--- src/rtl/flag_unit_pkg.sv ---
// rtl/flag_unit_pkg.sv - NZCV flag type and bit positions shared with the condition evaluator
package flag_unit_pkg;

    localparam int FLAG_N = 3;
    localparam int FLAG_Z = 2;
    localparam int FLAG_C = 1;
    localparam int FLAG_V = 0;

    typedef struct packed {
        logic n;
        logic z;
        logic c;
        logic v;
    } flags_t;

    localparam flags_t FLAGS_RESET = '{n: 1'b0, z: 1'b0, c: 1'b0, v: 1'b0};

endpackage

--- src/rtl/flag_calc.sv ---
// rtl/flag_calc.sv - combinational NZCV derivation from one ALU result
module flag_calc
    import flag_unit_pkg::*;
#(
    parameter int WIDTH = 64
) (
    input  logic [WIDTH-1:0] alu_result,
    input  logic             alu_carry,
    input  logic             alu_overflow,
    input  logic             ex_logical,
    output flags_t           flags
);

    // Logical ops architecturally clear C and V rather than passing the adder outputs.
    always_comb begin
        flags   = FLAGS_RESET;
        flags.n = alu_result[WIDTH-1];
        flags.z = (alu_result == '0);
        flags.c = ex_logical ? 1'b0 : alu_carry;
        flags.v = ex_logical ? 1'b0 : alu_overflow;
    end

endmodule

--- src/rtl/flag_unit.sv ---
// rtl/flag_unit.sv - pending/architectural NZCV registers with in-flight bypass
module flag_unit
    import flag_unit_pkg::*;
#(
    parameter int WIDTH = 64
) (
    input  logic             clk,
    input  logic             reset,
    input  logic             stall,
    input  logic             flush,
    input  logic             ex_valid,
    input  logic             ex_set_flags,
    input  logic             ex_cond_met,
    input  logic             ex_logical,
    input  logic [WIDTH-1:0] alu_result,
    input  logic             alu_carry,
    input  logic             alu_overflow,
    output logic [3:0]       flags,
    output logic [3:0]       arch_flags,
    output logic             pending_valid
);

    flags_t calc_flags;
    flags_t pending_flags_q, pending_flags_d;
    flags_t arch_flags_q, arch_flags_d;
    logic   pending_valid_q, pending_valid_d;
    logic   capture;

    flag_calc #(.WIDTH(WIDTH)) u_flag_calc (
        .alu_result   (alu_result),
        .alu_carry    (alu_carry),
        .alu_overflow (alu_overflow),
        .ex_logical   (ex_logical),
        .flags        (calc_flags)
    );

    assign capture = ex_valid & ex_set_flags & ex_cond_met & ~flush & ~stall;

    // Flush only blocks a new capture; an update already pending still commits.
    always_comb begin
        pending_flags_d = pending_flags_q;
        pending_valid_d = pending_valid_q;
        arch_flags_d    = arch_flags_q;
        if (!stall) begin
            pending_valid_d = capture;
            if (capture) begin
                pending_flags_d = calc_flags;
            end
            if (pending_valid_q) begin
                arch_flags_d = pending_flags_q;
            end
        end
    end

    always_ff @(posedge clk) begin
        if (reset) begin
            pending_flags_q <= FLAGS_RESET;
            pending_valid_q <= 1'b0;
            arch_flags_q    <= FLAGS_RESET;
        end else begin
            pending_flags_q <= pending_flags_d;
            pending_valid_q <= pending_valid_d;
            arch_flags_q    <= arch_flags_d;
        end
    end

    // Bypass is register-only so the condition evaluator sees no ALU-to-flags path.
    assign flags         = pending_valid_q ? pending_flags_q : arch_flags_q;
    assign arch_flags    = arch_flags_q;
    assign pending_valid = pending_valid_q;

endmodule

--- config.mk ---
export PLATFORM = asap7
export DESIGN_NAME = flag_unit
export DESIGN_NICKNAME = d
export VERILOG_FILES = /design/src/rtl/flag_unit_pkg.sv /design/src/rtl/flag_calc.sv /design/src/rtl/flag_unit.sv
export SDC_FILE = /design/constraint.sdc
export NUM_CORES = 1
export LEC_CHECK = 0
export BUFFER_PORTS_ARGS = -buffer_cell BUFx2_ASAP7_75t_R
export CAP_MARGIN = 20
export CORE_MARGIN = 1
export CORE_UTILIZATION = 31
export CORNER = TC
export CTS_CLUSTER_SIZE = 8
export DETAILED_ROUTE_END_ITERATION = 8
export HOLD_SLACK_MARGIN = 15.0
export PLACE_DENSITY = 0.83
export RECOVER_POWER = 100
export SLEW_MARGIN = 5
export SYNTH_ARGS = -nofsm -noshare
export SYNTH_HDL_FRONTEND = slang
export SYNTH_SLANG_ARGS = --single-unit
--- constraint.sdc ---
# times in ps, capacitances in fF
create_clock -name clk -period 570 [get_ports clk]
set_input_delay 114 -clock clk [delete_from_list [all_inputs] [get_ports clk]]
set_output_delay 114 -clock clk [all_outputs]
set_load 2 [all_outputs]
==> summary.md <==
| Metric | Value |
|---|---|
| Status | complete, no violations |
| Root Buffer | BUFx2 |
| Mapped Area | around 8.4 um2 |
| Vias/cell | ~5.3 |
| Cell Rows | 18 |
| Post-CTS Setup Inserts | 0 |
| Slew Viols, Final | 0 |
| Final Cell Area | 15.8 um2 |
| Routed len/inst | 1.53 um |
| Setup crit end kind | primary output |
| CP required | approximately 460 ps |
| Count of state elements after synthesis | 9 |
| Worst Path Arrival | 195 ps |
| Setup Skew | 3.67 ps |
| Timing-limited maximum frequency | 3240 MHz |
| Cts repair resizes | 0 |
| Initial DRC Count | 5 |
| Commonest non-fill, non-tap cells in the layout | BUFx2 (85), OA21x2 (10), OR4x1 (10) |
| Sequential share of power | 38.0% |
| Largest net degree at the start of global routing | 11 |
| Clock-pin slew on the worst setup and hold paths | 21 ps |
| Largest area contributor in the netlist | DFFHQNx1 |
| Area Overhead vs Synth | 88.7% |
| Synth warnings | 1 |
| Max Root-Sink Buffers | 2 |
| Cts bufs inserted | 3 |
| Synthesized area per cell | 0.116 um2 |
| Setup-failing EPs final | 0 |
| Internal power | 39.6 uW |
| Syn_nets | 146 |
| Antenna Violating Nets Remaining | 0 |
| PwrDens | 3190 nW/um2 |
| Net Sw Frac | 21.4% |
| Post-synthesis sequential area ratio | 31.3% |
| Hold WC Path Type | reg2reg |
| Starting Density | 33.6% |
| Placed Cells | 190 |
| Vias in the first global route | 1,206 |
| Leading cell type in the layout, fill and taps excluded | BUFx2 |
| GRT Resource Usage Total | 7.44% |
| Placed cell areas | 15.4 um2 |
| Slew Limit Headroom | 75.8% |
| Die W | 7.20 um |
| Gp weighted congestion | roughly 0.63 |
| Hold Vio Cnt, Final | 0 |
| Max-Cap Viols | 0 |
| Share of cells above drive strength 1 | 67.7% |
| TritonCTS Sinks | 9 |
| Residual DRC count | 0 |
| First-pass DRT Iterations | 2 |
| CTS hold repair buffers | 0 |
| Gr ovfl total | 0 |
| Die footprint | 51.8 um2 |
| Final #Nets | 233 |
| Core area | about 25 um2 |
| IO Port Bufs | 82 |
| CTS tree | done |
| DRT Wirelength | 297 um |
| Worst-Skew Late Latency | 40 ps |
| Leakage | 0.0149 uW |
| Fin crit period | 309 ps |
| Unrepaired setup endpoints after global routing | no |
| Antenna cells | 0 |
| Logic pwr share | 23.1% |
| Top FF cell, synth | DFFHQNx1 |
| Clock share of power | roughly two fifths |
| Yosys cell types | 16 |
| Leading post-synthesis cells by cell area | DFFHQNx1 (31%), OA21x2 (12%), OR4x1 (12%), OR5x1 (11%), AND2x2 (9.4%) |
| Worst Tran Pin Value | 77.4 ps |
| Die Height | 7.20 um |
| CP startpoint kind | flop |
| Yosys top cell area share | 31.3% |
| WS Path Type | reg2out |
| # IOs | slightly above 80 |
| Crit share post-route | 54.2% |
| DP HPWL | 285 um |
| Setup total negative slack | 0 ps |
| Post-synth ARST share | 0% |
| Fin util | 63.5% |
| Syn Inst Count | 72 |
| Crit Path Max Fanout | 10 |
| IR drop worst, VDD | ~2300 uV |
| First-pass GRT wire length | 478 um |
| H-tree Lvls | 1 |
| Via count | 1,035 |
| Non-filler cells, final | 194 |
| P_sw | 10.8 uW |
-- state kept, by name, summed over array words and instances (netlist names) --
signal           flops
pending_valid        1
pending_flags_q      4
arch_flags           4
-- critical path: stages, from the launching register on --
cell and delay [ps]:
DFFHQNx1 51, INVx1 34, NAND2x1 22, OA21x2 25, BUFx2 21
-- cell families after synthesis --
family | Yosys count | synth area share, %
flops | 9 | 31.3
compound gates | 14 | 17.0
buf+inv | 9 | 4.87
simple gates | 40 | 46.8
-- final cells by class --
| cell class | instances | area (um2) |
|---|---|---|
| fillers | 160 | 9.11 |
| well taps | 36 | 1.05 |
| multi-input cells | 54 | 5.35 |
| flip-flops and latches | 9 | 2.62 |
| clock buffers | 4 | 0.423 |
| repair buffers | 82 | 5.98 |
| inverters | 9 | 0.394 |
-- metrics by stage --
| stage | setup slack (ps) | total power, uW | hold WS (ps) |
|---|---|---|---|
| floorplan | 282 | 22.3 | 66.3 |
| global placement | 263 | 31.4 | 68.8 |
| detailed placement | 262 | 31.6 | 69.2 |
| CTS | 274 | 50.8 | 69.3 |
| global route | 254 | 51.9 | 71.9 |
| finish | 261 | 50.5 | 68.8 |
-- synthesized netlist by cell type, drive strengths merged (2+ instances only) --
cell type  instances
AO21               2
AND3               2
INV                9
OA21              10
OR5                8
NAND2              6
NOR2               2
DFFHQN             9
OR4               10
AND2               9
-- routing by layer --
layer	wire, um	up-vias	global-route usage, %
M1	-	444	-
M3	100	111	12.5
M5	13	0	2.93
M2	89	461	10.3
M4	93	19	12.0
M6	0	0	0
M7	0	-	0
-- power by group through the flow --
stage               logic [uW]  registers [uW]  clock network (uW)
detailed placement        11.7            19.9                   0
global route              12.2            19.1                20.6
finish                    11.7            19.2                19.6
global placement          11.5            19.9                   0
floorplan                 2.41            19.9                   0
CTS                       11.7            19.2                20.0
-- worst paths after layout --
| kind | from | endpoint | slack, ps | cells past startpoint |
|---|---|---|---|---|
| setup / recovery | pending_valid | flags[3] | 261 | 4 |
| hold / removal | pending_flags_q[2] | pending_flags_q[2] | 69 | 2 |
| setup reg to reg | pending_valid | arch_flags[3] | 384 | 5 |
| hold reg to reg | pending_flags_q[2] | pending_flags_q[2] | 69 | 2 |
No activity file was read; power rests on OpenSTA's default activity.
